### config.mk
export PLATFORM = asap7
export DESIGN_NAME = record_coupler
export DESIGN_NICKNAME = d
export VERILOG_FILES = /design/src/rtl/record_coupler.sv
export SDC_FILE = /design/constraint.sdc
export NUM_CORES = 1
export LEC_CHECK = 0
export BUFFER_PORTS_ARGS = -buffer_cell BUFx2_ASAP7_75t_R
export CAP_MARGIN = 5
export CORE_MARGIN = 0.75
export CORE_UTILIZATION = 35
export CORNER = TC
export DETAILED_ROUTE_END_ITERATION = 10
export GPL_ROUTABILITY_DRIVEN = 1
export GPL_TIMING_DRIVEN = 0
export PLACE_DENSITY = 0.64
export SLEW_MARGIN = 20
export SYNTH_ARGS = -nofsm -noshare
export SYNTH_HDL_FRONTEND = slang
export SYNTH_SLANG_ARGS = --single-unit
### constraint.sdc
# times in ps, capacitances in fF
create_clock -name i_clk -period 405 [get_ports i_clk]
set_clock_uncertainty 10 [all_clocks]
set_input_delay 81 -clock i_clk [delete_from_list [all_inputs] [get_ports i_clk]]
set_output_delay 81 -clock i_clk [all_outputs]
set_load 10 [all_outputs]
### src/rtl/record_coupler.sv
// Packs a stream of records into two-record pair-words and queues them in a
// first-word-fall-through buffer; a zero record closes the current pair early.
module record_coupler #(
    parameter int DATA_WIDTH = 32,
    parameter int DEPTH      = 8
) (
    input  logic                      i_clk,
    input  logic                      i_rst_n,
    input  logic [DATA_WIDTH-1:0]     i_data,
    input  logic                      i_write,
    output logic                      o_full,
    output logic [2*DATA_WIDTH-1:0]   o_data,
    output logic                      o_empty,
    input  logic                      i_read,
    output logic [$clog2(DEPTH):0]    o_count
);

    localparam int PTR_W = $clog2(DEPTH);
    localparam int CNT_W = PTR_W + 1;

    typedef enum logic {
        LOW,
        HAVE_LOW
    } state_t;

    state_t                    state;
    state_t                    next_state;
    logic [DATA_WIDTH-1:0]     staged;
    logic [DATA_WIDTH-1:0]     next_staged;
    logic [2*DATA_WIDTH-1:0]   push_word;
    logic                      accept;
    logic                      push;
    logic                      pop;

    logic [2*DATA_WIDTH-1:0]   mem [DEPTH];
    logic [PTR_W-1:0]          wr_ptr;
    logic [PTR_W-1:0]          rd_ptr;
    logic [CNT_W-1:0]          count;

    assign o_count = count;
    assign o_full  = (count == CNT_W'(DEPTH));
    assign o_empty = (count == '0);
    assign o_data  = o_empty ? '0 : mem[rd_ptr];

    assign accept = i_write && !o_full;
    assign pop    = i_read && !o_empty;

    // A terminator flushes whatever is staged (or nothing) as a complete pair.
    always_comb begin
        next_state  = state;
        next_staged = staged;
        push        = 1'b0;
        push_word   = '0;
        if (accept) begin
            if (i_data == '0) begin
                push       = 1'b1;
                push_word  = {{DATA_WIDTH{1'b0}}, (state == HAVE_LOW) ? staged : {DATA_WIDTH{1'b0}}};
                next_state = LOW;
            end else if (state == HAVE_LOW) begin
                push       = 1'b1;
                push_word  = {i_data, staged};
                next_state = LOW;
            end else begin
                next_staged = i_data;
                next_state  = HAVE_LOW;
            end
        end
    end

    always_ff @(posedge i_clk or negedge i_rst_n) begin
        if (!i_rst_n) begin
            state  <= LOW;
            staged <= '0;
        end else begin
            state  <= next_state;
            staged <= next_staged;
        end
    end

    always_ff @(posedge i_clk or negedge i_rst_n) begin
        if (!i_rst_n) begin
            wr_ptr <= '0;
            rd_ptr <= '0;
            count  <= '0;
        end else begin
            if (push) begin
                wr_ptr <= wr_ptr + 1'b1;
            end
            if (pop) begin
                rd_ptr <= rd_ptr + 1'b1;
            end
            count <= count + CNT_W'(push) - CNT_W'(pop);
        end
    end

    // Storage is left unreset; the empty mask keeps stale words off o_data.
    always_ff @(posedge i_clk) begin
        if (push) begin
            mem[wr_ptr] <= push_word;
        end
    end

endmodule

==> key figures, run 1 <==
Run status
  – Outcome: complete, but fails checks
  – Failing checks: negative setup slack

Worst hold path
  – Hold endpoint: staged[31]$_DFFE_PN0P_
  – Min-delay src: i_data[31]
  – Worst Hold Depth: 3
  – Worst hold path type: input port to register

Clocking
  – Clock sinks: 555
  – Worst-Skew Late Latency: 110 ps
  – CTS tree: built
  – Clock-pin slew on the worst setup and hold paths: 19 ps
  – CTS buffer count: 31
  – Clk buf depth: 3
  – # H-tree levels: 1
  – Root Buffer: BUFx8

Critical path
  – Critical Path Most Common Cell: BUFx6f
  – Critical Path Start Type: register
  – Nature of the critical path endpoint: primary output
  – Slowest stage delay, CP: 61 ps
  – Worst R2R Path Depth: 9
  – WP buf/inv: 5
  – Setup CP Type: register to primary output
  – Critical path cell sequence: BUFx10 > BUFx6f > BUFx12f > BUFx6f > NAND2x1 > OA211x2 > OR3x1 > AND3x1 > BUFx4f
  – Levels on crit path: 9
  – Worst reg2reg endpoint: mem[3][26]$_DFFE_PP_
  – CP Data Arrival Time: 416 ps
  – Req. time, crit path: 314 ps
  – Critical path's slowest cell: DFFASRHQNx1
  – Top delay family on crit path: buffers and inverters
  – Flop-to-flop setup slack: 16 ps
  – Crit-path max FO: 10
  – R2r startpoint: o_count[0]$_DFF_PN0_

Timing
  – Final min period: 507 ps
  – RSZ-0062 raised after global routing: yes
  – Fmax achieved: 1970 MHz
  – Hold Slack: 10.1 ps
  – Final hold vios: 0
  – Slew HR: 27.3%
  – Fin crit share: 125%
  – Worst-margin pin slew: 233 ps
  – Worst setup margin: -102 ps
  – Post-route setup TNS: -6021 ps
  – Pins over their slew limit: 0
  – Endpoints failing setup: 64

Drt
  – Initial DRT Pass Iterations: 4
  – WL final: 9.51 mm
  – WL/cell: 2.68 µm
  – Initial detailed-routing violation count: 596
  – M4 WL: 685 µm
  – DR vias: 26400
  – Remaining antenna violation count after routing: 0
  – M3 wire length: 4.60 mm
  – Drt drc: 0
  – Vias/cell: 7.46
  – Wire length on M2: 4.11 mm

Floorplanning
  – Site Rows: 123
  – # IOs: 106
  – Die Wd: 34.9 µm
  – Initial Utilization: 35.2%
  – Core Region: 1110 µm²
  – Die area: 1220 µm²
  – Die Y: 34.9 µm

Synth
  – Ys Warns: 1
  – Area leader, netlist: DFFHQNx1
  – Sequential share of the synthesized area: 42.4%
  – Yosys top cell area share: 38.2%
  – Synth Flop Type: DFFHQNx1
  – Most common cell in the netlist: NAND2x1
  – Yosys cell types: 27
  – Post-Syn Area: 391 µm²
  – Mapped Cells: 2979
  – FF+latch count, synth: 555
  – Async S/R FF share, synth: 7.75%
  – Most instantiated cells after synthesis: 707 x NAND2x1, 512 x DFFHQNx1, 450 x OA21x2
  – Synthesized area per cell: 0.131 µm²
  – Synth area leaders: DFFHQNx1 38%, NAND2x1 16%, OA21x2 12%

Finish
  – Reg area: 166 µm²
  – Multi-input logic area: 184 µm²
  – Layout cell share with drive strength beyond 1: 38.3%
  – Fillers: 5264
  – Ant. Diodes: 0
  – Final nets: 3246
  – Final instance area: 437 µm²
  – Final Util: 39.4%
  – Area Overhead vs Synth: 11.8%

Placement
  – Placed cell areas: 409 µm²
  – Routability Congestion: 0.561
  – Post-DP HPWL: 6.96 mm
  – Place WS: -60.9 ps
  – Buffers on Ports: 105

Global routing
  – Largest net degree at the start of global routing: 44
  – Grt total ovfl: 0
  – Number of global-route vias before repair: 23200
  – Total Routing Usage GR: 9.14%
  – Global-route wire length before repair: 13.9 mm

Pwr
  – IR Drop Worst-Case VDD: 7080 µV
  – LEAKAGE: 396 nW
  – Pwr Density: 25700 nW/µm²

Run
  – Max cap viols: 0
==> kinds of logic (layout without fill, tap and decap cells) <==
group | count (synthesis) | count (layout) | share of synthesized area [%]
xor+xnor | 9 | 9 | 0.373
simple gates | 1091 | 1091 | 24.5
compound gates | 814 | 814 | 21.9
flops | 555 | 555 | 42.4
fa+ha+maj | 1 | 1 | 0.0523
other cells | 1 | 43 | 0.0112
buf+inv | 508 | 721 | 10.7
==> report_power, final <==
group / switching [W] / internal (W)
Combinational: 0.00304 / 0.00317
Sequential: 0.000631 / 0.00312
Clock: 0.000607 / 0.000652
Total: 0.00428 / 0.00694
==> state kept, by name (all words and copies together), names as in the netlist <==
register  flops
mem         512
staged       32
o_count       4
rd_ptr        3
wr_ptr        3
state         1
==> per-layer routing <==
layer | vias up | part of all wire (%) | GRT usage (%)
M7 | - | 0 | 0
M6 | 0 | 0 | 0
M5 | 0 | 1.2 | 0.958
M4 | 122 | 7.2 | 1.24
M3 | 1233 | 48 | 18.9
M2 | 14900 | 43 | 23.0
M1 | 10200 | - | -
==> tightest hold or removal path, cell delays in order <==
cell and delay, ps:
BUFx2 15, BUFx2 23, AO21x1 23
==> worst max-delay path by stage <==
stage	slack, ps	end	startpoint
after global placement	-62	o_count[2]$_DFF_PN0_	i_data[7]
after detailed placement	-61	o_count[2]$_DFF_PN0_	i_data[7]
final	-102	o_data[33]	rd_ptr[0]$_DFFE_PN0P_
after CTS	-101	o_data[44]	rd_ptr[0]$_DFFE_PN0P_
after floorplan	-9	o_count[2]$_DFF_PN0_	i_data[7]
after global routing	-117	o_data[33]	rd_ptr[0]$_DFFE_PN0P_
==> metrics by stage <==
step,total power [W],instances
floorplan,0.00856,3021
global placement,0.00943,3434
detailed placement,0.00944,3434
CTS,0.0110,3528
global route,0.0116,3542
finish,0.0112,3542
==> cell usage in the layout, fill, tap and decap left out, types with 5 or more instances in the layout <==
cell	n
OA21x2	450
BUFx2	123
OR4x1	12
AO21x1	77
BUFx4f	47
DFFASRHQNx1	43
XNOR2x2	8
TIEHIx1	43
INVx1	270
BUFx12f	68
NAND2x1	706
AND2x2	37
BUFx16f	28
BUFx10	5
OR3x1	132
AND3x1	63
NOR2x1	127
INVx3	8
BUFx3	66
DFFHQNx1	512
OA211x2	256
BUFx6f	91
AO21x2	27
==> layout make-up <==
| cell class | instances | share of cell area, % |
|---|---|---|
| multi-input combinational | 1915 | 42.1 |
| sequential | 555 | 37.9 |
| buffer | 235 | 7.88 |
| timing repair buffer | 156 | 3.82 |
| clock buffer | 43 | 2.77 |
| inverter | 272 | 2.73 |
| tap | 308 | 2.06 |
| tie | 43 | 0.431 |
| clock inverter | 15 | 0.317 |
==> timing repair <==
item | in CTS | in global routing
setup buffers | 0 | 12
gates cloned | 5 | 0
hold buffers | 31 | 3
gates resized for setup | 262 | 105
endpoints found under the setup margin | 65 | 66
endpoints found under the hold margin | 41 | 4
Note: power is estimated with default switching activity, not from simulation.
==> inputs of run 2 (changes only) <==
BUFFER_PORTS_ARGS = not set   (was -buffer_cell BUFx2_ASAP7_75t_R)
DONT_BUFFER_PORTS = 1   (was not set)
PLACE_DENSITY = 0.63   (was 0.64)
==> run 2 against run 1 <==
Compared with the run above: the run still ends with negative setup slack unresolved; critical path depth is 1 lower; register-to-register slack worse by 11 ps; routed wire length is 5.3% higher; first-iteration DRC count increased by 11%; flip-flop and latch count unchanged; sequential share of layout area grew 0.13 points; critical path type unchanged.
==> key figures, run 2 (synthesized netlist as in run 1, its figures left out) <==
Floorplanning
  – # IOs: 106
  – Initial Utilization: 35.2%
  – Core Region: 1110 µm²
  – Die Y: 34.9 µm
  – Site Rows: 123
  – Die area: 1220 µm²
  – Die Wd: 34.9 µm

Placement
  – Post-DP HPWL: 6.99 mm
  – Routability Congestion: 0.558
  – Buffers on Ports: 0

Clocking
  – Clock-pin slew on the worst setup and hold paths: 19 ps
  – CTS tree: built
  – Worst-Skew Late Latency: 110 ps
  – Root Buffer: BUFx8
  – Clk buf depth: 3
  – Clock sinks: 555
  – # H-tree levels: 1
  – CTS buffer count: 31

Critical path
  – Critical Path Start Type: register
  – Req. time, crit path: 314 ps
  – Worst R2R Path Depth: 10
  – Setup CP Type: register to primary output
  – CP Data Arrival Time: 411 ps
  – Crit-path max FO: 11
  – Nature of the critical path endpoint: primary output

Pwr
  – Sw frac: 38.6%
  – Clk pwr share: 10.9%
  – IR Drop Worst-Case VDD: 7800 µV
  – Int Power: 0.00674 W
  – LEAKAGE: 390 nW
  – Gate power share: 54.9%
  – Sequential share of power: 34.2%
  – Tot Pwr: 0.0110 W
  – P_sw: 0.00424 W
  – Pwr Density: 25200 nW/µm²

Finish
  – Most frequent cells in the layout: 707 x NAND2x1, 512 x DFFHQNx1, 450 x OA21x2, 269 x INVx1, 256 x OA211x2
  – Largest register FFs: 512
  – Final Util: 39.3%
  – Final nets: 3191
  – Register name with the most flops: mem
  – Ant. Diodes: 0
  – Commonest non-fill, non-tap cell in the layout: NAND2x1
  – Fillers: 5360
  – Layout cell share with drive strength beyond 1: 39.3%
  – Area Overhead vs Synth: 11.4%

Timing
  – Fin crit share: 124%
  – Final min period: 502 ps
  – Worst setup margin: -97.4 ps
  – Final hold vios: 0
  – Slew HR: 28.3%
  – Endpoints failing setup: 64
  – RSZ-0062 raised after global routing: yes
  – Fmax achieved: 1990 MHz
  – Worst-margin pin slew: 229 ps
  – Pins over their slew limit: 0

Global routing
  – Global-route wire length before repair: 14.3 mm
  – Number of global-route vias before repair: 22700
  – Grt total ovfl: 0
  – Total Routing Usage GR: 9.50%
  – Largest net degree at the start of global routing: 44

Drt
  – Initial DRT Pass Iterations: 5
  – Drt drc: 0
  – WL/cell: 2.87 µm
  – Remaining antenna violation count after routing: 0
  – M3 wire length: 4.79 mm
  – DR vias: 26400
  – WL final: 10.0 mm
  – M4 WL: 904 µm
  – Wire length on M2: 4.10 mm
  – Vias/cell: 7.56
  – Initial detailed-routing violation count: 660

Worst hold path
  – Worst Hold Depth: 2
  – Worst hold path type: input port to register

Run status
  – Failing checks: negative setup slack
  – Outcome: complete, but fails checks

Run
  – Max cap viols: 0
[run 2: critical path: stages, from the launching register on]
cell and delay, ps:
DFFASRHQNx1 60, BUFx10 27, BUFx3 28, BUFx12f 20
BUFx12f 22, NAND2x1 10, OA211x2 36, OR3x1 38
AND3x4 43
[run 2: worst paths after layout]
path / start / end / slack [ps]
max: rd_ptr[0]$_DFFE_PN0P_ / o_data[61] / -97
max in group asynchronous: i_rst_n / staged[20]$_DFFE_PN0P_ / 295
max reg2reg: o_count[3]$_DFF_PN0_ / mem[2][27]$_DFFE_PP_ / 5
min: i_data[18] / mem[2][50]$_DFFE_PP_ / 5
min in group asynchronous: i_rst_n / o_count[2]$_DFF_PN0_ / 13
min reg2reg: mem[1][22]$_DFFE_PP_ / mem[1][22]$_DFFE_PP_ / 55
[run 2: area by class of cell]
cell class,instances,area [µm²],area share (%)
clock buffers,48,11.8,2.71
plain buffers,236,34.5,7.93
repair buffers,100,8.91,2.05
multi-input cells,1915,191,43.8
well taps,308,8.98,2.06
clock inverters,7,0.656,0.151
flip-flops and latches,555,166,38.1
tie cells,43,1.88,0.432
inverters,272,12.0,2.75
[run 2: repair_timing]
item	in CTS	in global routing
hold buffers	72	4
setup endpoints to repair	340	241
setup buffers	5	11
cloned	3	5
endpoints found under the hold margin	128	7
gates resized for setup	239	82
pin swaps	4	18
[run 2: power groups by stage]
| stage | Clock, W | Combinational (W) | Sequential (W) |
|---|---|---|---|
| floorplan | 0 | 0.00480 | 0.00376 |
| global placement | 0 | 0.00537 | 0.00381 |
| detailed placement | 0 | 0.00539 | 0.00381 |
| CTS | 0.00120 | 0.00584 | 0.00375 |
| global route | 0.00125 | 0.00627 | 0.00380 |
| finish | 0.00119 | 0.00603 | 0.00375 |
[run 2: routing by layer]
metal  track usage, %  part of all wire, %
M2               22.6                   41
M3               19.3                   48
M4               2.74                  9.0
M5               1.37                  2.2
M6                  0                0.010
M7                  0                    0
[run 2: per-stage QoR]
stage	worst slack, ps	area (µm²)	hold slack (ps)	cells	TNS [ps]
CTS	-88.4	428	0.211	3464	-5390
finish	-97.4	435	4.75	3484	-5850
detailed placement	-50.7	402	50.8	3329	-3873
floorplan	-8.70	393	49.8	3021	-8.70
global route	-111	435	0.182	3484	-6805
global placement	-49.1	402	51.0	3329	-3972
==> inputs of run 3 (changes only) <==
--- a/config.mk
+++ b/config.mk
@@ -8,3 +8,2 @@
 export CAP_MARGIN = 5
-export CORE_MARGIN = 0.75
 export CORE_UTILIZATION = 35
==> constraint.sdc (replaced) <==
# times in ps, capacitances in fF
create_clock -name i_clk -period 405 [get_ports i_clk]
set_clock_uncertainty 10 [all_clocks]
set_input_delay 40.5 -clock i_clk [delete_from_list [all_inputs] [get_ports i_clk]]
set_output_delay 40.5 -clock i_clk [all_outputs]
set_load 10 [all_outputs]
==> run 3 against run 2 <==
Compared with the run above: the flow still finishes with violations (negative setup slack); routed wire length up 5.5%; count of clock-buffer cells in the layout down 4; via count up 4.1%; worst hold slack worse by 3.6 ps; utilization up 0.74 points; final cell count up 2.2%; non-clock buffer count up 75; total power up 1.1%; maximum frequency up 8.8%; global-route usage up 0.26 points.
==> key figures, run 3 (synthesized netlist as in run 1, its figures left out) <==
Finish
  – Fillers: 5320
  – Layout cell share with drive strength beyond 1: 40.5%
  – Commonest non-fill, non-tap cell in the layout: NAND2x1
  – Final nets: 3266
  – Ant. Diodes: 0
  – Most frequent cells in the layout: 706 x NAND2x1, 512 x DFFHQNx1, 450 x OA21x2, 269 x INVx1, 256 x OA211x2
  – Register name with the most flops: mem
  – Final instance area: 443 µm²
  – Final Util: 40.0%
  – Largest register FFs: 512
  – Area Overhead vs Synth: 13.5%

Timing
  – Worst-margin pin slew: 225 ps
  – Pins over their slew limit: 0
  – Slew HR: 29.6%
  – Fmax achieved: 2170 MHz
  – Fin crit share: 114%
  – Worst setup margin: -56.8 ps
  – RSZ-0062 raised after global routing: yes
  – Final min period: 462 ps
  – Endpoints failing setup: 64
  – Final hold vios: 0
  – Post-route setup TNS: -3362 ps

Worst hold path
  – Hold endpoint: state$_DFFE_PN0P_
  – Min-delay src: i_write
  – Worst hold path type: input port to register
  – Worst Hold Depth: 6

Critical path
  – Nature of the critical path endpoint: primary output
  – Worst R2R Path Depth: 10
  – Critical Path Start Type: register
  – Crit-path max FO: 8
  – Req. time, crit path: 355 ps
  – Flop-to-flop setup slack: 7 ps
  – CP Data Arrival Time: 411 ps
  – Worst reg2reg endpoint: mem[3][28]$_DFFE_PP_
  – Setup CP Type: register to primary output
  – R2r startpoint: o_count[3]$_DFF_PN0_

Floorplanning
  – # IOs: 106
  – Die Wd: 35.4 µm
  – Site Rows: 123
  – Die Y: 35.4 µm
  – Core Region: 1110 µm²
  – Die area: 1250 µm²
  – Initial Utilization: 35.2%

Global routing
  – Global-route track usage on M2: 23.7%
  – Grt peak-use layer: M2
  – Global-route M4 utilization: 2.70%
  – Total Routing Usage GR: 9.76%
  – Number of global-route vias before repair: 23100
  – Largest net degree at the start of global routing: 44
  – GR Util M3: 19.6%
  – Global-route wire length before repair: 15.0 mm
  – Grt total ovfl: 0

Clocking
  – Root Buffer: BUFx8
  – CTS buffer count: 31
  – Clock sinks: 555
  – Clock-pin slew on the worst setup and hold paths: 20 ps
  – CTS tree: built
  – Clk buf depth: 3
  – Worst-Skew Late Latency: 109 ps
  – # H-tree levels: 1

Drt
  – Vias/cell: 7.70
  – Initial detailed-routing violation count: 614
  – DR vias: 27400
  – WL final: 10.6 mm
  – Remaining antenna violation count after routing: 0
  – Initial DRT Pass Iterations: 5
  – Drt drc: 0
  – WL/cell: 2.97 µm

Run status
  – Failing checks: negative setup slack
  – Outcome: complete, but fails checks

Pwr
  – Tot Pwr: 0.0111 W
  – IR Drop Worst-Case VDD: 6940 µV
  – Pwr Density: 25000 nW/µm²
  – LEAKAGE: 399 nW

Placement
  – Placed cell areas: 401 µm²
  – Post-DP HPWL: 7.02 mm
  – Buffers on Ports: 0
  – Routability Congestion: 0.569

Run
  – Max cap viols: 0
==> run 3: cell types whose count changed in the layout (fill, tap and decap cells not counted), sizes merged <==
cell / delta
INV: +6
BUF: +71
CKINVDC: +1
==> run 3: what timing repair did <==
item / CTS / global route
endpoints found under the setup margin: 73 / 246
hold buffers: 154 / 1
pin swaps: 20 / 29
gates cloned: 13 / 1
endpoints found under the hold margin: 338 / 3
setup buffers: 5 / 2
gates resized for setup: 267 / 75
==> run 3: worst max path at each step <==
stage / from / end / slack [ps] / cells past startpoint
finish: rd_ptr[0]$_DFFE_PN0P_ / o_data[48] / -57 / 7
global route: rd_ptr[0]$_DFFE_PN0P_ / o_data[61] / -64 / 6
CTS: rd_ptr[0]$_DFFE_PN0P_ / o_data[33] / -58 / 7
detailed placement: i_data[15] / o_count[2]$_DFF_PN0_ / -15 / 11
global placement: i_data[15] / o_count[2]$_DFF_PN0_ / -15 / 11
floorplan: i_data[16] / o_count[2]$_DFF_PN0_ / 14 / 11
==> run 3: power breakdown <==
group | internal (W) | switching [W]
Combinational | 0.00305 | 0.00306
Clock | 0.000634 | 0.000609
Sequential | 0.00312 | 0.000630
Total | 0.00680 | 0.00430
==> run 3: final cells by class <==
type	instances	area (µm²)	area share (%)
Tap cell	308	8.98	2.03
Sequential cell	555	166	37.4
Buffer	236	36.4	8.21
Multi-Input combinational cell	1915	190	42.9
Clock buffer	44	11.9	2.68
Tie cell	43	1.88	0.424
Timing Repair Buffer	175	14.9	3.36
Clock inverter	14	1.55	0.349
Inverter	272	12.0	2.70
==> run 3: metal layers <==
| layer | wire length (µm) | vias to the layer above | share of wire (%) |
|---|---|---|---|
| M1 | - | 10200 | - |
| M2 | 4250 | 15500 | 40 |
| M3 | 4990 | 1514 | 47 |
| M4 | 1070 | 153 | 10 |
| M5 | 261 | 2 | 2.5 |
| M6 | 0 | 0 | 0 |
| M7 | 0 | - | 0 |
==> run 3: worst max-delay path, stage by stage (launching register included) <==
cell and delay (ps):
DFFASRHQNx1 65, BUFx10 30, BUFx12f 32, BUFx12f 25, NAND2x1 8, OA211x2 34
OR3x1 34, AND3x4 37
==> run 3: through the flow <==
step	std cells	setup WS [ps]	hold WS [ps]
2_1_floorplan	3021	13.9	9.34
3_3_place_gp	3329	-15.1	10.6
3_5_place_dp	3329	-14.9	10.5
4_1_cts	3559	-57.8	0.0573
5_1_grt	3562	-64.4	0.0120
6_report	3562	-56.8	1.12
